==> config.mk <==
export PLATFORM = ihp-sg13g2
export DESIGN_NAME = cmp_pipe_unit
export DESIGN_NICKNAME = d
export VERILOG_FILES = /design/src/rtl/cmp_pkg.sv /design/src/rtl/cmp_pipe_stage.sv /design/src/rtl/cmp_pipe_unit.sv
export SDC_FILE = /design/constraint.sdc
export NUM_CORES = 1
export LEC_CHECK = 0
export ABC_AREA = 1
export BUFFER_PORTS_ARGS = -buffer_cell sg13g2_buf_2
export CAP_MARGIN = 20
export CORE_ASPECT_RATIO = 1.1
export CORE_MARGIN = 24
export CORE_UTILIZATION = 46
export DETAILED_ROUTE_END_ITERATION = 16
export PLACE_DENSITY = 0.84
export SETUP_SLACK_MARGIN = 0.15
export SKIP_LAST_GASP = 1
export SLEW_MARGIN = 20
export SYNTH_ARGS = -nofsm -noshare
export SYNTH_HDL_FRONTEND = slang
export SYNTH_HIERARCHICAL = 1
export SYNTH_SLANG_ARGS = --single-unit
==> constraint.sdc <==
create_clock -name CLK -period 1.35 [get_ports CLK]
set_clock_uncertainty 0.1 [all_clocks]
set_input_delay 0.135 -clock CLK [delete_from_list [all_inputs] [get_ports CLK]]
set_output_delay 0.135 -clock CLK [all_outputs]
set_load 0.03 [all_outputs]
==> src/rtl/cmp_pkg.sv <==
// Shared compare-unit definitions: function codes, result codes, code encoder
// and the pipeline depth legality macro.
`ifndef CMP_PKG_SV
`define CMP_PKG_SV

// Legal pipeline depths are 1..4
`define CMP_PIPE_STAGES_OK(n) (((n) >= 1) && ((n) <= 4))

package cmp_pkg;

    localparam int unsigned FUNC_W = 3;
    localparam int unsigned CODE_W = 3;

    // ALU compare function codes
    localparam logic [FUNC_W-1:0] CMP_NOP  = 3'b000;
    localparam logic [FUNC_W-1:0] CMP_EQ   = 3'b001;
    localparam logic [FUNC_W-1:0] CMP_GT   = 3'b010;
    localparam logic [FUNC_W-1:0] CMP_LT   = 3'b011;
    localparam logic [FUNC_W-1:0] CMP_GE   = 3'b100;
    localparam logic [FUNC_W-1:0] CMP_LE   = 3'b101;
    localparam logic [FUNC_W-1:0] CMP_NE   = 3'b110;
    localparam logic [FUNC_W-1:0] CMP_CMP3 = 3'b111;

    // Result codes
    localparam logic [CODE_W-1:0] RES_NONE = 3'd0;
    localparam logic [CODE_W-1:0] RES_EQ   = 3'd1;
    localparam logic [CODE_W-1:0] RES_GT   = 3'd2;
    localparam logic [CODE_W-1:0] RES_LT   = 3'd3;
    localparam logic [CODE_W-1:0] RES_GE   = 3'd4;
    localparam logic [CODE_W-1:0] RES_LE   = 3'd5;
    localparam logic [CODE_W-1:0] RES_NE   = 3'd6;

    // Map a function and the three primitive relations onto a result code
    function automatic logic [CODE_W-1:0] cmp_code(
        input logic [FUNC_W-1:0] func,
        input logic              eq,
        input logic              gt,
        input logic              lt
    );
        logic [CODE_W-1:0] code;
        code = RES_NONE;
        case (func)
            CMP_EQ:   code = eq        ? RES_EQ : RES_NONE;
            CMP_GT:   code = gt        ? RES_GT : RES_NONE;
            CMP_LT:   code = lt        ? RES_LT : RES_NONE;
            CMP_GE:   code = (gt | eq) ? RES_GE : RES_NONE;
            CMP_LE:   code = (lt | eq) ? RES_LE : RES_NONE;
            CMP_NE:   code = !eq       ? RES_NE : RES_NONE;
            CMP_CMP3: code = eq ? RES_EQ : (gt ? RES_GT : RES_LT);
            default:  code = RES_NONE;
        endcase
        return code;
    endfunction

endpackage

`endif

==> src/rtl/cmp_pipe_stage.sv <==
// One pipeline stage: valid flag plus payload, advancing on enable, sync reset.
module cmp_pipe_stage
    import cmp_pkg::*;
#(
    parameter int unsigned W = 3
) (
    input  logic         i_clk,
    input  logic         i_rst,
    input  logic         i_en,
    input  logic         i_valid,
    input  logic [W-1:0] i_data,
    output logic         o_valid,
    output logic [W-1:0] o_data
);

    logic         r_valid;
    logic [W-1:0] r_data;

    // Capture the upstream beat when the pipe advances; bubbles carry a zero payload
    always_ff @(posedge i_clk) begin
        if (i_rst) begin
            r_valid <= 1'b0;
            r_data  <= '0;
        end else if (i_en) begin
            r_valid <= i_valid;
            r_data  <= i_valid ? i_data : '0;
        end
    end

    assign o_valid = r_valid;
    assign o_data  = r_data;

endmodule

==> src/rtl/cmp_pipe_unit.sv <==
// Pipelined relational compare unit with valid/ready handshake and running
// min/max statistics of operand A.
// Optional feature macro: CMP_STICKY_EN adds the STICKY_HIT output.
module cmp_pipe_unit
    import cmp_pkg::*;
#(
    parameter int unsigned DATA_WIDTH  = 16,
    parameter int unsigned OUT_WIDTH   = 3,
    parameter int unsigned PIPE_STAGES = 2
) (
    input  logic                  CLK,
    input  logic                  RST,
    input  logic [DATA_WIDTH-1:0] A,
    input  logic [DATA_WIDTH-1:0] B,
    input  logic [FUNC_W-1:0]     ALU_FUNC,
    input  logic                  SIGNED_MODE,
    input  logic                  IN_VALID,
    output logic                  IN_READY,
    input  logic                  OUT_READY,
    output logic [OUT_WIDTH-1:0]  CMP_OUT,
    output logic                  CMP_Flag,
    input  logic                  CLR_STATS,
    output logic [DATA_WIDTH-1:0] RUN_MIN,
    output logic [DATA_WIDTH-1:0] RUN_MAX,
    output logic                  STAT_VALID
`ifdef CMP_STICKY_EN
    ,
    output logic                  STICKY_HIT
`endif
);

    // Elaboration-time guard on the pipeline depth
    if (!`CMP_PIPE_STAGES_OK(PIPE_STAGES)) begin : g_bad_pipe_stages
        $error("cmp_pipe_unit: PIPE_STAGES must be within 1..4");
    end

    logic                                w_advance;
    logic                                w_accept;
    logic                                w_count;
    logic                                w_eq;
    logic                                w_lt;
    logic                                w_gt;
    logic [OUT_WIDTH-1:0]                w_code;
    logic [PIPE_STAGES:0]                w_vld;
    logic [PIPE_STAGES:0][OUT_WIDTH-1:0] w_pay;
    logic                                w_a_lt_min;
    logic                                w_a_gt_max;

    logic [DATA_WIDTH-1:0]               r_min;
    logic [DATA_WIDTH-1:0]               r_max;
    logic                                r_stat_valid;

    // Global stall: every stage moves only when the output slot is free or draining
    assign w_advance = !CMP_Flag || OUT_READY;
    assign IN_READY  = w_advance;
    assign w_accept  = IN_VALID && w_advance;
    assign w_count   = w_accept && (ALU_FUNC != CMP_NOP);

    // Primitive relations under the beat's signedness
    assign w_eq   = (A == B);
    assign w_lt   = SIGNED_MODE ? ($signed(A) < $signed(B)) : (A < B);
    assign w_gt   = !w_eq && !w_lt;
    assign w_code = OUT_WIDTH'(cmp_code(ALU_FUNC, w_eq, w_gt, w_lt));

    assign w_vld[0] = IN_VALID;
    assign w_pay[0] = w_code;

    // Stage 1 registers the compare result, later stages only delay it
    for (genvar g = 0; g < PIPE_STAGES; g++) begin : g_stage
        cmp_pipe_stage #(
            .W (OUT_WIDTH)
        ) u_stage (
            .i_clk   (CLK),
            .i_rst   (RST),
            .i_en    (w_advance),
            .i_valid (w_vld[g]),
            .i_data  (w_pay[g]),
            .o_valid (w_vld[g+1]),
            .o_data  (w_pay[g+1])
        );
    end

    assign CMP_Flag = w_vld[PIPE_STAGES];
    assign CMP_OUT  = w_pay[PIPE_STAGES];

    // Min/max relations of the incoming A against the running extremes
    assign w_a_lt_min = SIGNED_MODE ? ($signed(A) < $signed(r_min)) : (A < r_min);
    assign w_a_gt_max = SIGNED_MODE ? ($signed(A) > $signed(r_max)) : (A > r_max);

    // Running statistics: a clear coinciding with a counted beat reloads from that beat
    always_ff @(posedge CLK) begin
        if (RST) begin
            r_min        <= '0;
            r_max        <= '0;
            r_stat_valid <= 1'b0;
        end else if (w_count) begin
            if (CLR_STATS || !r_stat_valid) begin
                r_min        <= A;
                r_max        <= A;
                r_stat_valid <= 1'b1;
            end else begin
                if (w_a_lt_min) r_min <= A;
                if (w_a_gt_max) r_max <= A;
            end
        end else if (CLR_STATS) begin
            r_min        <= '0;
            r_max        <= '0;
            r_stat_valid <= 1'b0;
        end
    end

    assign RUN_MIN    = r_min;
    assign RUN_MAX    = r_max;
    assign STAT_VALID = r_stat_valid;

`ifdef CMP_STICKY_EN
    logic r_sticky;

    // Remember any non-zero result handed downstream; clear dominates a simultaneous set
    always_ff @(posedge CLK) begin
        if (RST || CLR_STATS) begin
            r_sticky <= 1'b0;
        end else if (CMP_Flag && OUT_READY && (CMP_OUT != '0)) begin
            r_sticky <= 1'b1;
        end
    end

    assign STICKY_HIT = r_sticky;
`endif

endmodule

# Word level (Yosys, flattened, before mapping)
# Cells that the tools add are included.
[totals] ff_bits=41 word_cells=64 latch_bits=0 mem_bits_ro=0 output_inout_bits=38 memories=0 in_bits=41 ramBits=0
[op_classes] n_addsub=0 order_cmp=6 n_bitwise=2 n_shift=0 multipliers=0 div=0 eq_ne=11 reduce_logical=14 n_mux=24
[op_table] cell="$mux 16" count=7
[op_table] cell="$lt 16x16->1" count=4
[op_table] cell="$gt 16x16->1" count=2
[op_table] cell="$pmux 3 s7" count=1
[op_table] cell="$eq 16x16->1" count=1
[op_table] cell="$mux 3" count=5
[op_table] cell="$eq 3x3->1 const B" count=4
[op_table] cell="$mux 1" count=8
[op_table] cell="$eq 3x2->1 const B" count=2
[op_table] cell="$mux 2" count=3
[op_table] cell="$ne 3x1->1 const B" count=2
[op_table] cell="$reduce_and 2->1" count=3
[op_table] cell="$logic_not 1->1" count=4
[op_table] cell="$eq 3x1->1 const B" count=1
[op_table] cell="$logic_and 1x1->1" count=3
[op_table] cell="$reduce_bool 3->1" count=1
[op_table] cell="$logic_or 1x1->1" count=2
[op_table] cell="$ne 2x1->1 const B" count=1
[op_table] cell="$or 1x1->1" count=2
[op_table] cell="$reduce_bool 2->1" count=1

# Longest topological paths before layout
# Gate-level depths: netlist of run 1.
[logic_depth] word_depth=8 depth_mapped=21 ltp_nobuf=21

# By module
# The synthesis of run 1 kept the hierarchy.
[modules_own_cells] mod="cmp_pipe_unit" area_per_inst_um2=5163.1 instances=1 cells_each=438 seq_area_each_um2=1616.6
[modules_own_cells] mod="cmp_pipe_stage" area_per_inst_um2=313.9 instances=2 cells_each=18 seq_area_each_um2=196.0

# Worst setup path after synthesis of run 1
# OpenSTA, ideal clock, no wires.
[synth_path] path_kind="register to register" from="register g_stage[1].u_stage.r_valid" to="register r_min[11] (netlist: RUN_MIN[11])" path_stages_with_launch=9 t_arrival_ps=1381 n_path_buf=1 slack_ps=-259 synth_period_minus_slack_ps=1609 cell_sequence="dfrbpq_1 nand2b_1 and3_1 inv_1 nand2_1 nand2_2 buf_8 nand2_2 a21oi_2"
[synth_via] elab_chain_cells=6
[synth_rtl] item="start, declared" line_no="cmp_pipe_stage.sv:16" text="logic r_valid;"
[synth_rtl] item="start signal, assigned" line_no="cmp_pipe_stage.sv:25" text="r_valid <= i_valid;"
[synth_rtl] item="$logic_not 1->1 (*)" line_no="cmp_pipe_unit.sv:54" text="assign w_advance = !CMP_Flag || OUT_READY;"
[synth_rtl] item="$logic_or 1x1->1 (*)" line_no="cmp_pipe_unit.sv:54"
[synth_rtl] item="via IN_READY" line_no="cmp_pipe_unit.sv:18" text="output logic IN_READY,"
[synth_rtl] item="$logic_and 1x1->1 (*)" line_no="cmp_pipe_unit.sv:56" text="assign w_accept = IN_VALID && w_advance;"
[synth_rtl] item="$logic_and 1x1->1 (*)" line_no="cmp_pipe_unit.sv:57" text="assign w_count = w_accept && (ALU_FUNC != CMP_NOP);"
[synth_rtl] item="$ne 3x1->1 (no source line) or $reduce_bool 2->1 (tied branches)"
[synth_rtl] item="$reduce_and 2->1 (no source line)"
[synth_rtl] item="end signal, assigned" line_no="cmp_pipe_unit.sv:93" text="r_min <= '0;"
[synth_rtl] item="end signal, assigned" line_no="cmp_pipe_unit.sv:98" text="r_min <= A;"
[synth_rtl] item="end signal, assigned" line_no="cmp_pipe_unit.sv:102" text="if (w_a_lt_min) r_min <= A;"
[synth_rtl] item="end, declared" line_no="cmp_pipe_unit.sv:49" text="logic [DATA_WIDTH-1:0] r_min;"
# The timed path passes the listed nets; every way through them passes the cells marked *.
# A chain may end at the register's enable or synchronous reset.

# Worst setup path after layout of run 1
[layout_path] from="register r_max[9] (netlist: RUN_MAX[9])" to="register r_max[11] (netlist: RUN_MAX[11])"
[layout_via] elab_chain_cells=4
[layout_rtl] item="start, declared" line_no="cmp_pipe_unit.sv:50" text="logic [DATA_WIDTH-1:0] r_max;"
[layout_rtl] item="start signal, assigned" line_no="cmp_pipe_unit.sv:94" text="r_max <= '0;"
[layout_rtl] item="start signal, assigned" line_no="cmp_pipe_unit.sv:99" text="r_max <= A;"
[layout_rtl] item="start signal, assigned" line_no="cmp_pipe_unit.sv:103" text="if (w_a_gt_max) r_max <= A;"
[layout_rtl] item="$gt 16x16->1" line_no="cmp_pipe_unit.sv:88" text="assign w_a_gt_max = SIGNED_MODE ? ($signed(A) > $signed(r_max)) : (A > r_max);"
[layout_rtl] item="$mux 1 (*)" line_no="cmp_pipe_unit.sv:88"
[layout_rtl] item="$ne 3x1->1 (no source line) (*)"
[layout_rtl] item="$reduce_and 2->1 (no source line) (*)"
# Mark *: on every way between the ends. The rest lies on a longest branch, timed or not.

==> summary.md, run 1 <==
| Metric | Value |
|---|---|
| Placed Instance Area | `7865 µm²` |
| Post-Place Setup Slack | `-0.3395 ns` |
| FILL cells | `approximately 570` |
| Ant diodes | `0` |
| Via Count | `4251` |
| GR Util All Layers | `under 10%` |
| Final WL | `approximately 17000 µm` |
| Crit path time final | `roughly 1.7 ns` |
| Worst relative slew slack | `between 80% and 90%` |
| Pwr dens | `about 350 nW/µm²` |
| #FFs+latches synth | `41` |
| Beginning of the worst hold path | `RST` |
| Mapped Cells | `around 470` |
| DR iter-0 viols | `slightly below 400` |
| Reg-to-reg startpoint | `RUN_MAX[9]` |
| DR vias/cell | `5.579` |
| Worst-path fanout max | `6` |
| Clock latency on the worst-skew pair | `roughly 0.23 ns` |
| Max Fclk | `about 0.6 GHz` |
| CTS clk-pin slew, worst paths | `about 0.050 ns` |
| Area share of the largest cell type after synthesis | `between 30% and 40%` |
| Share of cells above drive strength 1 | `34.38%` |
| Maxcap violations | `0` |
| CP Launch Type | `register` |
| Core area | `12080 µm²` |
| Critical Path RT | `~1.4 ns` |
| CP top delay family | `simple AND/OR/NAND/NOR gates` |
| Final Hold Vio Count | `0` |
| DRC | `0` |
| Count of input and output buffers | `78` |
| Total power | `3053 µW` |
| Unique masters post-synth | `33` |
| I/O Pins | `79` |
| CP Buf/Inv Count | `3` |
| Root Driver | `buf_4` |
| Final Cell Area | `about 8600 µm²` |
| Initial antenna violation count | `0` |
| Detail Route Antenna Nets | `0` |
| Synthesized area per cell | `about 12 µm²` |
| Tapcell Cnt | `0` |
| Die H | `around 170 µm` |
| Max-fanout violation count | `0` |
| TritonCTS Buffers | `9` |
| Wirelength per Cell | `roughly 23 µm` |
| Failing checks | `negative setup slack` |
| Vias in the first global route | `about 4000` |
| Max-slew violations | `0` |
| # hold bufs at CTS | `0` |
| Final setup margin | `-0.3421 ns` |
| Placed insts | `slightly above 700` |
| Initial Util | `47.93%` |
| Pre-antenna DRT Iters | `5` |
| Largest net degree at the start of global routing | `9` |
| Die area | `approximately 26000 µm²` |
| Num rows | `30` |
| Hold/Removal Path Class | `in2reg` |
| Layout Nets | `798` |
| Final worst hold slack | `~0.018 ns` |
| Worst Tran Pin Value | `approximately 0.27 ns` |
| Synth area leader | `dfrbpq_1` |
| Final Cycle Share | `125.3%` |
| H-tree Lvls | `3` |
| Area grow syn2layout | `49.12%` |
| Status | `finished, violations left` |
| Die W | `155.0 µm` |
| Final setup fails | `35` |
| Critical Path Start | `RUN_MAX[9]` |
| Setup CP Type | `reg2reg` |
| Clk sinks | `41` |
| GP Congestion | `~0.53` |
| Clk buf depth | `2` |
| Grt ovf | `0` |
| Slowest CP cell | `dfrbpq_2` |
| CP cell instances | `inv_2 -> a22oi_1 -> nand2b_1 -> nor3_2 -> nand4_1 -> buf_1 -> nor3_2 -> nor3_1 -> nand2_1 -> nand2_2 -> nand2_2 -> buf_8 -> nand2_2 -> a21oi_2` |
| Synthesis warning total | `5` |
| CP max stage delay | `0.19 ns` |
| RSZ-0062 raised after global routing | `yes` |
| Layout Cells excl Fill | `~760` |
| Static leakage | `about 0.28 µW` |
| Seq/Total Area, Yosys | `about a third` |
| CTS tree | `done` |
| Maximum vdd drop | `between 8 and 9 mV` |
| Crit end category | `register` |
| Detailed Place HPWL | `roughly 13000 µm` |
| Top post-synthesis cells by area | `dfrbpq_1 (35%), nand2_1 (13%), nor2_1 (6.3%)` |
| First-pass GRT wire length | `26160 µm` |
| Worst EP arrival | `~1.7 ns` |
| Post-Syn Area | `between 5000 and 6000 µm²` |
| Worst path most repeated cell | `nand2_2` |
==> cell type report <==
type	count	area [µm²]	share of cell area (%)
Inverter	66	420.9	4.874
Clock buffer	9	130.6	1.513
Clock inverter	7	38.10	0.4412
Timing Repair Buffer	243	2192	25.38
Sequential cell	41	2034	23.55
Multi-Input combinational cell	355	3524	40.80
Tie cell	41	297.6	3.445
==> placed cells by master, fill, tap and decap left out, types with 8 or more instances in the layout <==
cell type,synthesis,final
a21oi_2,21,31
buf_8,2,11
nand2b_1,8,8
buf_2,2,79
nor2_1,50,40
inv_2,4,9
nor2_2,3,13
nand2_2,31,69
nand3_1,17,17
nor3_1,13,9
o21ai_1,18,18
dfrbpq_2,0,14
dfrbpq_1,41,27
a21oi_1,38,28
tiehi,3,41
buf_1,2,147
a22oi_1,19,19
nand2_1,105,67
inv_1,57,57
nor3_2,5,9
buf_4,1,13
==> final timing paths <==
check / to / slack, ns / cells past startpoint
worst max register to register: RUN_MAX[11] / -0.34 / 14
worst min register to register: g_stage[1].u_stage/o_data[1] / 0.21 / 2
worst min-delay path: RUN_MIN[4] / 0.02 / 2
worst max-delay path: RUN_MAX[11] / -0.34 / 14
==> repair_timing <==
item / in CTS / in global routing
pin swaps: 18 / 30
hold endpoints to repair: 0 / 0
setup buffers: 16 / 8
setup endpoints to repair: 35 / 35
resized for setup: 29 / 51
==> worst reg2reg max path, stage delays in order, from the launching register on <==
cell	delay (ns)
dfrbpq_2	0.19
inv_2	0.03
a22oi_1	0.12
nand2b_1	0.12
nor3_2	0.08
nand4_1	0.14
buf_1	0.12
nor3_2	0.11
nor3_1	0.06
nand2_1	0.05
nand2_2	0.08
nand2_2	0.09
buf_8	0.10
nand2_2	0.06
a21oi_2	0.08
==> logic make-up after synthesis <==
group	Yosys count	synth area share, %
AND/OR/NAND/NOR	254	37.19
AO/OA/AOI/OAI	99	18.32
buffers and inverters	75	8.930
flip-flops	41	34.68
other	3	0.3760
XOR/XNOR	2	0.5013
==> layer usage <==
metal   global-route usage (%)  part of all wire, %  vias up  wire length, µm
Metal1                       -                    -     2105                -
Metal2                   25.14                   54     1870             9296
Metal3                   11.31                   36      269             6187
Metal4                  0.5713                  9.7        7             1666
Metal5                       0                 0.37        -               63
==> flip-flops by register name, summed over array words and instances, names as in the netlist <==
signal	count
RUN_MAX	16
RUN_MIN	16
g_stage.u_stage/o_data	6
g_stage.u_stage/o_valid	2
STAT_VALID	1
==> power by group <==
group | switching, µW | total (µW) | internal [µW]
Clock | 305 | 566 | 261
Combinational | 436 | 746 | 310
Sequential | 27.2 | 1740 | 1710
Total | 768 | 3050 | 2280
==> Yosys cell counts <==
master and count:
o21ai_1 18, nor3_1 13, a21o_1 1, a21oi_2 21, buf_1 2, nor2_1 50
a22oi_1 19, nand2b_1 8, dlygate4sd1_1 1, nand2_2 31, inv_1 57, nor2_2 3
nand3_1 17, nand2_1 105, xor2_1 2, nand2b_2 1, nand4_1 2, inv_2 4
nand3b_1 3, dfrbpq_1 41, buf_2 2, a21oi_1 38, dlygate4sd2_1 1, nor4_1 3
buf_8 2, buf_4 1, nor2b_1 8, inv_4 5, tiehi 3, and3_1 2
a221oi_1 2, nor3_2 5, and2_1 3
==> through the flow <==
stage / TNS [ns] / util, %
after floorplan: -2.737 / -
after global placement: -5.293 / 65.09
after detailed placement: -8.330 / 65.09
after CTS: -5.089 / 68.99
after global routing: -11.61 / 71.47
final: -8.126 / 71.47
Note: power is estimated with default switching activity, not from simulation.
==> run 2, diff against run 1 <==
CAP_MARGIN = 5   (was 20)
RECOVER_POWER = 25   (was not set)
==> run 2 against run 1 <==
The run still ends with negative setup slack unresolved. Combinational power about the same. Die area unchanged. Register-to-register slack about the same. Critical path depth unchanged. Critical endpoint unchanged. Worst hold slack lost 0.0026 ns. First-iteration DRC count shrank 8.0%. Largest power group unchanged. Critical path type unchanged. Sequential power about the same. Via count is 0.61% lower. Maximum frequency shrank 0.37%. Clock power is 0.7% higher. Utilization shrank 0.18 points.
==> summary.md, run 2 (synthesis gave the netlist of run 1 again) <==
| Metric | Value |
|---|---|
| Failing checks | `negative setup slack` |
| Die H | `165.7 µm (unchanged)` |
| Layout Nets | `798 (unchanged)` |
| Top routing layer in use | `Metal5` |
| Final Cycle Share | `125.8% (+0.47 points)` |
| Detailed Place HPWL | `13450 µm (unchanged)` |
| Max-slew violations | `0 (unchanged)` |
| Register area | `2032 µm² (about the same)` |
| CTS clk-pin slew, worst paths | `0.04 ns (about the same)` |
| Share of cells above drive strength 1 | `33.07% (-1.3 points)` |
| Most common cell after layout, fill and taps aside | `buf_1` |
| Via Count | `4225 (-0.61%)` |
| Num rows | `30 (unchanged)` |
| GR Util All Layers | `8.871% (unchanged)` |
| DR vias/cell | `5.545 (-0.61%)` |
| Core area | `12080 µm² (unchanged)` |
| Int Pwr | `2282 µW (-0.11%)` |
| Reg power frac | `57.0% (about the same)` |
| Pre-antenna DRT Iters | `4 (-1)` |
| Commonest cells after routing, fill and taps aside | `buf_1 (155), buf_2 (71), nand2_2 (69), nand2_1 (67), inv_1 (58)` |
| Final WL | `17230 µm (about the same)` |
| TritonCTS Buffers | `9 (unchanged)` |
| Final Cell Area | `8615 µm² (-0.25%)` |
| Final Hold Vio Count | `0 (unchanged)` |
| Max-fanout violation count | `0 (unchanged)` |
| Worst Tran Pin Value | `0.2698 ns (+0.001788 ns)` |
| Crit end category | `register` |
| Wirelength per Cell | `22.60 µm (about the same)` |
| Setup CP Type | `reg2reg` |
| H-tree Lvls | `3 (unchanged)` |
| Multi-input logic area | `3524 µm² (unchanged)` |
| Max Fclk | `0.5888 GHz (-0.37%)` |
| Initial antenna violation count | `0 (unchanged)` |
| Root Driver | `buf_4` |
| CTS tree | `done` |
| Hold/Removal Path Class | `in2reg` |
| Final Core Density | `71.29% (-0.18 points)` |
| Worst EP arrival | `1.69 ns (about the same)` |
| RSZ-0062 raised after global routing | `yes` |
| Static leakage | `0.2777 µW (about the same)` |
| Setup TNS | `-8.304 ns (-0.1774 ns)` |
| Pwr dens | `354.5 nW/µm² (+0.29%)` |
| Final setup fails | `35 (unchanged)` |
| Grt ovf | `0 (unchanged)` |
| Clk sinks | `41 (unchanged)` |
| Worst relative slew slack | `89.24% (about the same)` |
| # hold bufs at CTS | `0 (unchanged)` |
| DRC | `0 (unchanged)` |
| CP Launch Type | `register` |
| Maxcap violations | `0 (unchanged)` |
| Vias in the first global route | `3998 (unchanged)` |
| Status | `finished, violations left` |
| Die area | `25680 µm² (unchanged)` |
| Switching share of power | `25.27% (+0.11 points)` |
| Net switching power | `771.6 µW (+0.46%)` |
| Initial Util | `47.93% (unchanged)` |
| First-pass GRT wire length | `26160 µm (unchanged)` |
| Detail Route Antenna Nets | `0 (unchanged)` |
| WL Metal2 | `9469 µm (+1.9%)` |
| WL Metal4 | `1522 µm (-8.6%)` |
| Clock share of power | `18.7% (+0.2 points)` |
| Clock latency on the worst-skew pair | `0.23 ns (about the same)` |
| Maximum vdd drop | `8.581 mV (about the same)` |
| FILL cells | `579 (+1.0%)` |
| Placed Instance Area | `7865 µm² (unchanged)` |
| Area grow syn2layout | `48.75%` |
| Clk buf depth | `2 (unchanged)` |
| GP Congestion | `0.5321 (unchanged)` |
| Die W | `155.0 µm (unchanged)` |
| Worst-path fanout max | `6 (unchanged)` |
| Count of input and output buffers | `78 (unchanged)` |
| Final setup margin | `-0.3485 ns (-0.006351 ns)` |
| Comb pwr share | `24.4% (about the same)` |
| Crit path time final | `1.698 ns (+0.006351 ns)` |
| Critical Path RT | `1.35 ns (about the same)` |
| I/O Pins | `79 (unchanged)` |
| Tapcell Cnt | `0 (unchanged)` |
| Metal3 Wirelength | `6175 µm (-0.19%)` |
| DR iter-0 viols | `357 (-8.0%)` |
| Largest net degree at the start of global routing | `9 (unchanged)` |
| Ant diodes | `0 (unchanged)` |
run 2: cell types whose count changed in the layout (fill, tap and decap cells not counted):
| cell | previous run | this run |
|---|---|---|
| buf_1 | 147 | 155 |
| buf_2 | 79 | 71 |
| dfrbpq_1 | 27 | 28 |
| dfrbpq_2 | 14 | 13 |
| inv_1 | 57 | 58 |
| inv_4 | 6 | 5 |
run 2: area by class of cell:
cell class                      instances  area share, %
Clock buffer                            9          1.516
Clock inverter                          7         0.4423
Inverter                               66          4.823
Multi-Input combinational cell        355          40.90
Sequential cell                        41          23.59
Tie cell                               41          3.454
Timing Repair Buffer                  243          25.27
run 2: path summary, 6_finish.rpt:
check | from | end | slack (ns) | cells past startpoint
setup / recovery | RUN_MAX[9] | RUN_MAX[11] | -0.35 | 14
hold / removal | RST | RUN_MIN[4] | 0.02 | 2
setup reg to reg | RUN_MAX[9] | RUN_MAX[11] | -0.35 | 14
hold reg to reg | g_stage[1].u_stage/o_data[1] | g_stage[1].u_stage/o_data[1] | 0.21 | 2
run 2: per-layer routing:
layer,global-route usage (%),vias up
Metal1,-,2102
Metal2,25.14,1865
Metal3,11.31,250
Metal4,0.5713,8
Metal5,0,-
run 2: metrics by stage:
| stage | setup WS, ns | hold slack [ns] | std cells | power [µW] |
|---|---|---|---|---|
| 6_report | -0.3485 | 0.01593 | 762 | 3054 |
| 5_1_grt | -0.4283 | 0.0002214 | 762 | 3194 |
| 4_1_cts | -0.2010 | 0.01103 | 754 | 3001 |
| 3_5_place_dp | -0.3395 | 0.1968 | 722 | 2408 |
| 3_3_place_gp | -0.2096 | 0.1918 | 722 | 2382 |
| 2_1_floorplan | -0.1344 | 0.08768 | 512 | 2124 |
run 2: power groups by stage:
stage	combinational, µW	clock (µW)	sequential (µW)
4_1_cts	686	577	1740
5_1_grt	814	639	1740
6_report	744	570	1740
3_5_place_dp	648	0	1760
2_1_floorplan	313	0	1810
3_3_place_gp	624	0	1760
run 2: timing repair:
| action | in CTS | in global routing |
|---|---|---|
| setup endpoints to repair | 35 | 35 |
| hold endpoints to repair | 0 | 0 |
| resized for setup | 29 | 51 |
| pin swaps | 18 | 30 |
| setup buffers | 16 | 8 |
| gates cloned | 0 | 0 |
run 2: critical path: stages (launching register included):
cell and delay (ns):
dfrbpq_2 0.19, inv_2 0.03, a22oi_1 0.13, nand2b_1 0.12, nor3_2 0.08, nand4_1 0.15, buf_1 0.12, nor3_2 0.11
nor3_1 0.06, nand2_1 0.05, nand2_2 0.08, nand2_2 0.09, buf_8 0.10, nand2_2 0.06, a21oi_2 0.08
==> run 3, diff against run 2 <==
--- a/config.mk
+++ b/config.mk
@@ -13,5 +13,6 @@
 export CORE_UTILIZATION = 46
+export CTS_BUF_LIST = sg13g2_buf_2 sg13g2_buf_4 sg13g2_buf_8
 export DETAILED_ROUTE_END_ITERATION = 16
 export PLACE_DENSITY = 0.84
-export RECOVER_POWER = 25
+export RECOVER_POWER = 100
 export SETUP_SLACK_MARGIN = 0.15
--- a/constraint.sdc
+++ b/constraint.sdc
@@ -4,2 +4,2 @@
 set_output_delay 0.135 -clock CLK [all_outputs]
-set_load 0.03 [all_outputs]
+set_load 0.02 [all_outputs]
==> run 3 against run 2 <==
The run still ends with negative setup slack unresolved. Highest routed layer is now Metal4. Sequential share of layout area grew 0.62 points. Cell count is 0.79% lower. Setup slack better by 0.11 ns. Non-clock buffer count down 6. Sequential cell count stayed put. Worst hold slack better by 0.0036 ns. Count of clock-buffer cells in the layout unchanged.
==> summary.md, run 3 (synthesis gave the netlist of run 1 again) <==
| Metric | Value |
|---|---|
| Ant diodes | `0 (unchanged)` |
| DR iter-0 viols | `339 (-5.0%)` |
| Count of input and output buffers | `78 (unchanged)` |
| Final setup fails | `34 (-2.9%)` |
| Crit end category | `register` |
| DRC | `0 (unchanged)` |
| Final worst hold slack | `0.01955 ns (+0.003623 ns)` |
| Largest net degree at the start of global routing | `9 (unchanged)` |
| Failing checks | `negative setup slack` |
| Layout Nets | `792 (-0.75%)` |
| Worst relative slew slack | `92.40% (+3.2 points)` |
| Pre-antenna DRT Iters | `4 (unchanged)` |
| Worst Tran Pin Value | `0.1907 ns (-0.07912 ns)` |
| CP cell instances | `inv_2 -> a22oi_1 -> nand2b_1 -> nor3_2 -> nand4_1 -> buf_2 -> nor3_2 -> nor3_1 -> nand2_1 -> nand2_2 -> nand2_2 -> buf_8 -> nand2_2 -> a21oi_2` |
| Max-fanout violation count | `0 (unchanged)` |
| Initial antenna violation count | `0 (unchanged)` |
| First-pass GRT wire length | `26010 µm (-0.58%)` |
| Die H | `165.7 µm (unchanged)` |
| Tapcell Cnt | `0 (unchanged)` |
| Initial Util | `47.93% (unchanged)` |
| Die W | `155.0 µm (unchanged)` |
| Critical Path RT | `1.36 ns (about the same)` |
| H-tree Lvls | `3 (unchanged)` |
| WL Metal4 | `1342 µm (-12%)` |
| Detail Route Antenna Nets | `0 (unchanged)` |
| Num rows | `30 (unchanged)` |
| Final setup margin | `-0.2396 ns (+0.1089 ns)` |
| CP max stage delay | `0.19 ns (about the same)` |
| RSZ-0062 raised after global routing | `yes` |
| Maximum vdd drop | `4.208 mV (-51%)` |
| Final Core Density | `69.53% (-1.8 points)` |
| Core area | `12080 µm² (unchanged)` |
| Pwr dens | `357.4 nW/µm² (+0.84%)` |
| CP Buf/Inv Count | `3 (unchanged)` |
| Metal3 Wirelength | `6369 µm (+3.1%)` |
| WL Metal2 | `8980 µm (-5.2%)` |
| CP top delay family | `simple AND/OR/NAND/NOR gates` |
| Detailed Place HPWL | `13170 µm (-2.1%)` |
| Vias in the first global route | `3994 (-0.10%)` |
| Worst EP arrival | `1.60 ns (-0.09 ns)` |
| Worst path most repeated cell | `nand2_2` |
| CTS clk-pin slew, worst paths | `0.05 ns (about the same)` |
| Final WL | `16690 µm (-3.1%)` |
| Worst-path fanout max | `6 (unchanged)` |
| CP Launch Type | `register` |
| Clk buf depth | `2 (unchanged)` |
| Most common cell after layout, fill and taps aside | `buf_1` |
| Clk sinks | `41 (unchanged)` |
| Share of cells above drive strength 1 | `27.38% (-5.7 points)` |
| Crit path time final | `1.590 ns (-0.1089 ns)` |
| Static leakage | `0.2823 µW (+1.7%)` |
| Commonest cells after routing, fill and taps aside | `buf_1 (176), nand2_1 (75), nand2_2 (61), inv_1 (60), buf_2 (45)` |
| Status | `finished, violations left` |
| Wirelength per Cell | `22.08 µm (-2.3%)` |
| GP Congestion | `0.5285 (-0.68%)` |
| Clock latency on the worst-skew pair | `0.23 ns (about the same)` |
| Post-Place Setup Slack | `-0.2629 ns (+0.07654 ns)` |
| Setup CP Type | `reg2reg` |
| Die area | `25680 µm² (unchanged)` |
| Hold/Removal Path Class | `in2reg` |
| TritonCTS Buffers | `9 (unchanged)` |
| Layout Cells excl Fill | `756 (-0.79%)` |
| Root Driver | `buf_4` |
| Grt ovf | `0 (unchanged)` |
| Via Count | `4101 (-2.9%)` |
| DR vias/cell | `5.425 (-2.2%)` |
| Total power | `3003 µW (-1.6%)` |
| Maxcap violations | `0 (unchanged)` |
| CTS tree | `done` |
| Final Cycle Share | `117.8% (-8.1 points)` |
| Max-slew violations | `0 (unchanged)` |
| Max Fclk | `0.6291 GHz (+6.8%)` |
| I/O Pins | `79 (unchanged)` |
| GR Util All Layers | `8.875% (about the same)` |
| Slowest CP cell | `dfrbpq_2` |
| Final Hold Vio Count | `0 (unchanged)` |
| Area grow syn2layout | `45.08%` |
| Placed insts | `720 (-0.28%)` |
run 3: changes by cell type in the layout (fill, tap and decap cells not counted), sizes merged:
cell and change:
buf -7, dlygate4sd3 +1
run 3: cell type report:
cell class                 instances  area (µm²)
timing repair buffer             237        2054
fill                             605        3681
multi-input combinational        355        3444
tie                               41       297.6
sequential                        41        2034
clock buffer                       9       130.6
clock inverter                     7       38.10
inverter                          66       404.6
run 3: path summary, 6_finish.rpt:
check                                    start                      endpoint  slack (ns)  cells after the start
setup / recovery                    RUN_MAX[9]                   RUN_MAX[13]       -0.24                     14
hold / removal                        IN_VALID  g_stage[0].u_stage/o_data[1]        0.02                      3
setup reg to reg                    RUN_MAX[9]                   RUN_MAX[13]       -0.24                     14
hold reg to reg   g_stage[1].u_stage/o_data[2]  g_stage[1].u_stage/o_data[2]        0.21                      2
run 3: layer usage:
metal   up-vias  part of all wire [%]  track usage [%]
Metal5        -                     0                0
Metal1     2087                     -                -
Metal2     1786                    54            23.81
Metal3      228                    38            12.15
Metal4        0                   8.0           0.8657
run 3: tightest hold or removal path, cell delays in order:
cell     delay [ns]
buf_2          0.08
nand3_1        0.05
a21oi_1        0.05
run 3: report_power, final:
group	internal, µW	switching [µW]	total, µW
Sequential	1710	27.7	1740
Combinational	289	404	693
Clock	261	308	569
Total	2260	740	3000
run 3: timing repair:
item | CTS | global route
hold buffers | 1 | 0
endpoints found under the setup margin | 35 | 35
resized for setup | 45 | 9
setup buffers | 13 | 6
hold endpoints to repair | 3 | 0
pin swaps | 26 | 13
run 3: per-stage QoR:
stage / instance area (µm²) / TNS [ns]
floorplan: 6173 / -1.548
global placement: 7845 / -5.696
detailed placement: 7845 / -8.017
CTS: 8402 / -5.294
global route: 8402 / -9.574
finish: 8402 / -6.029
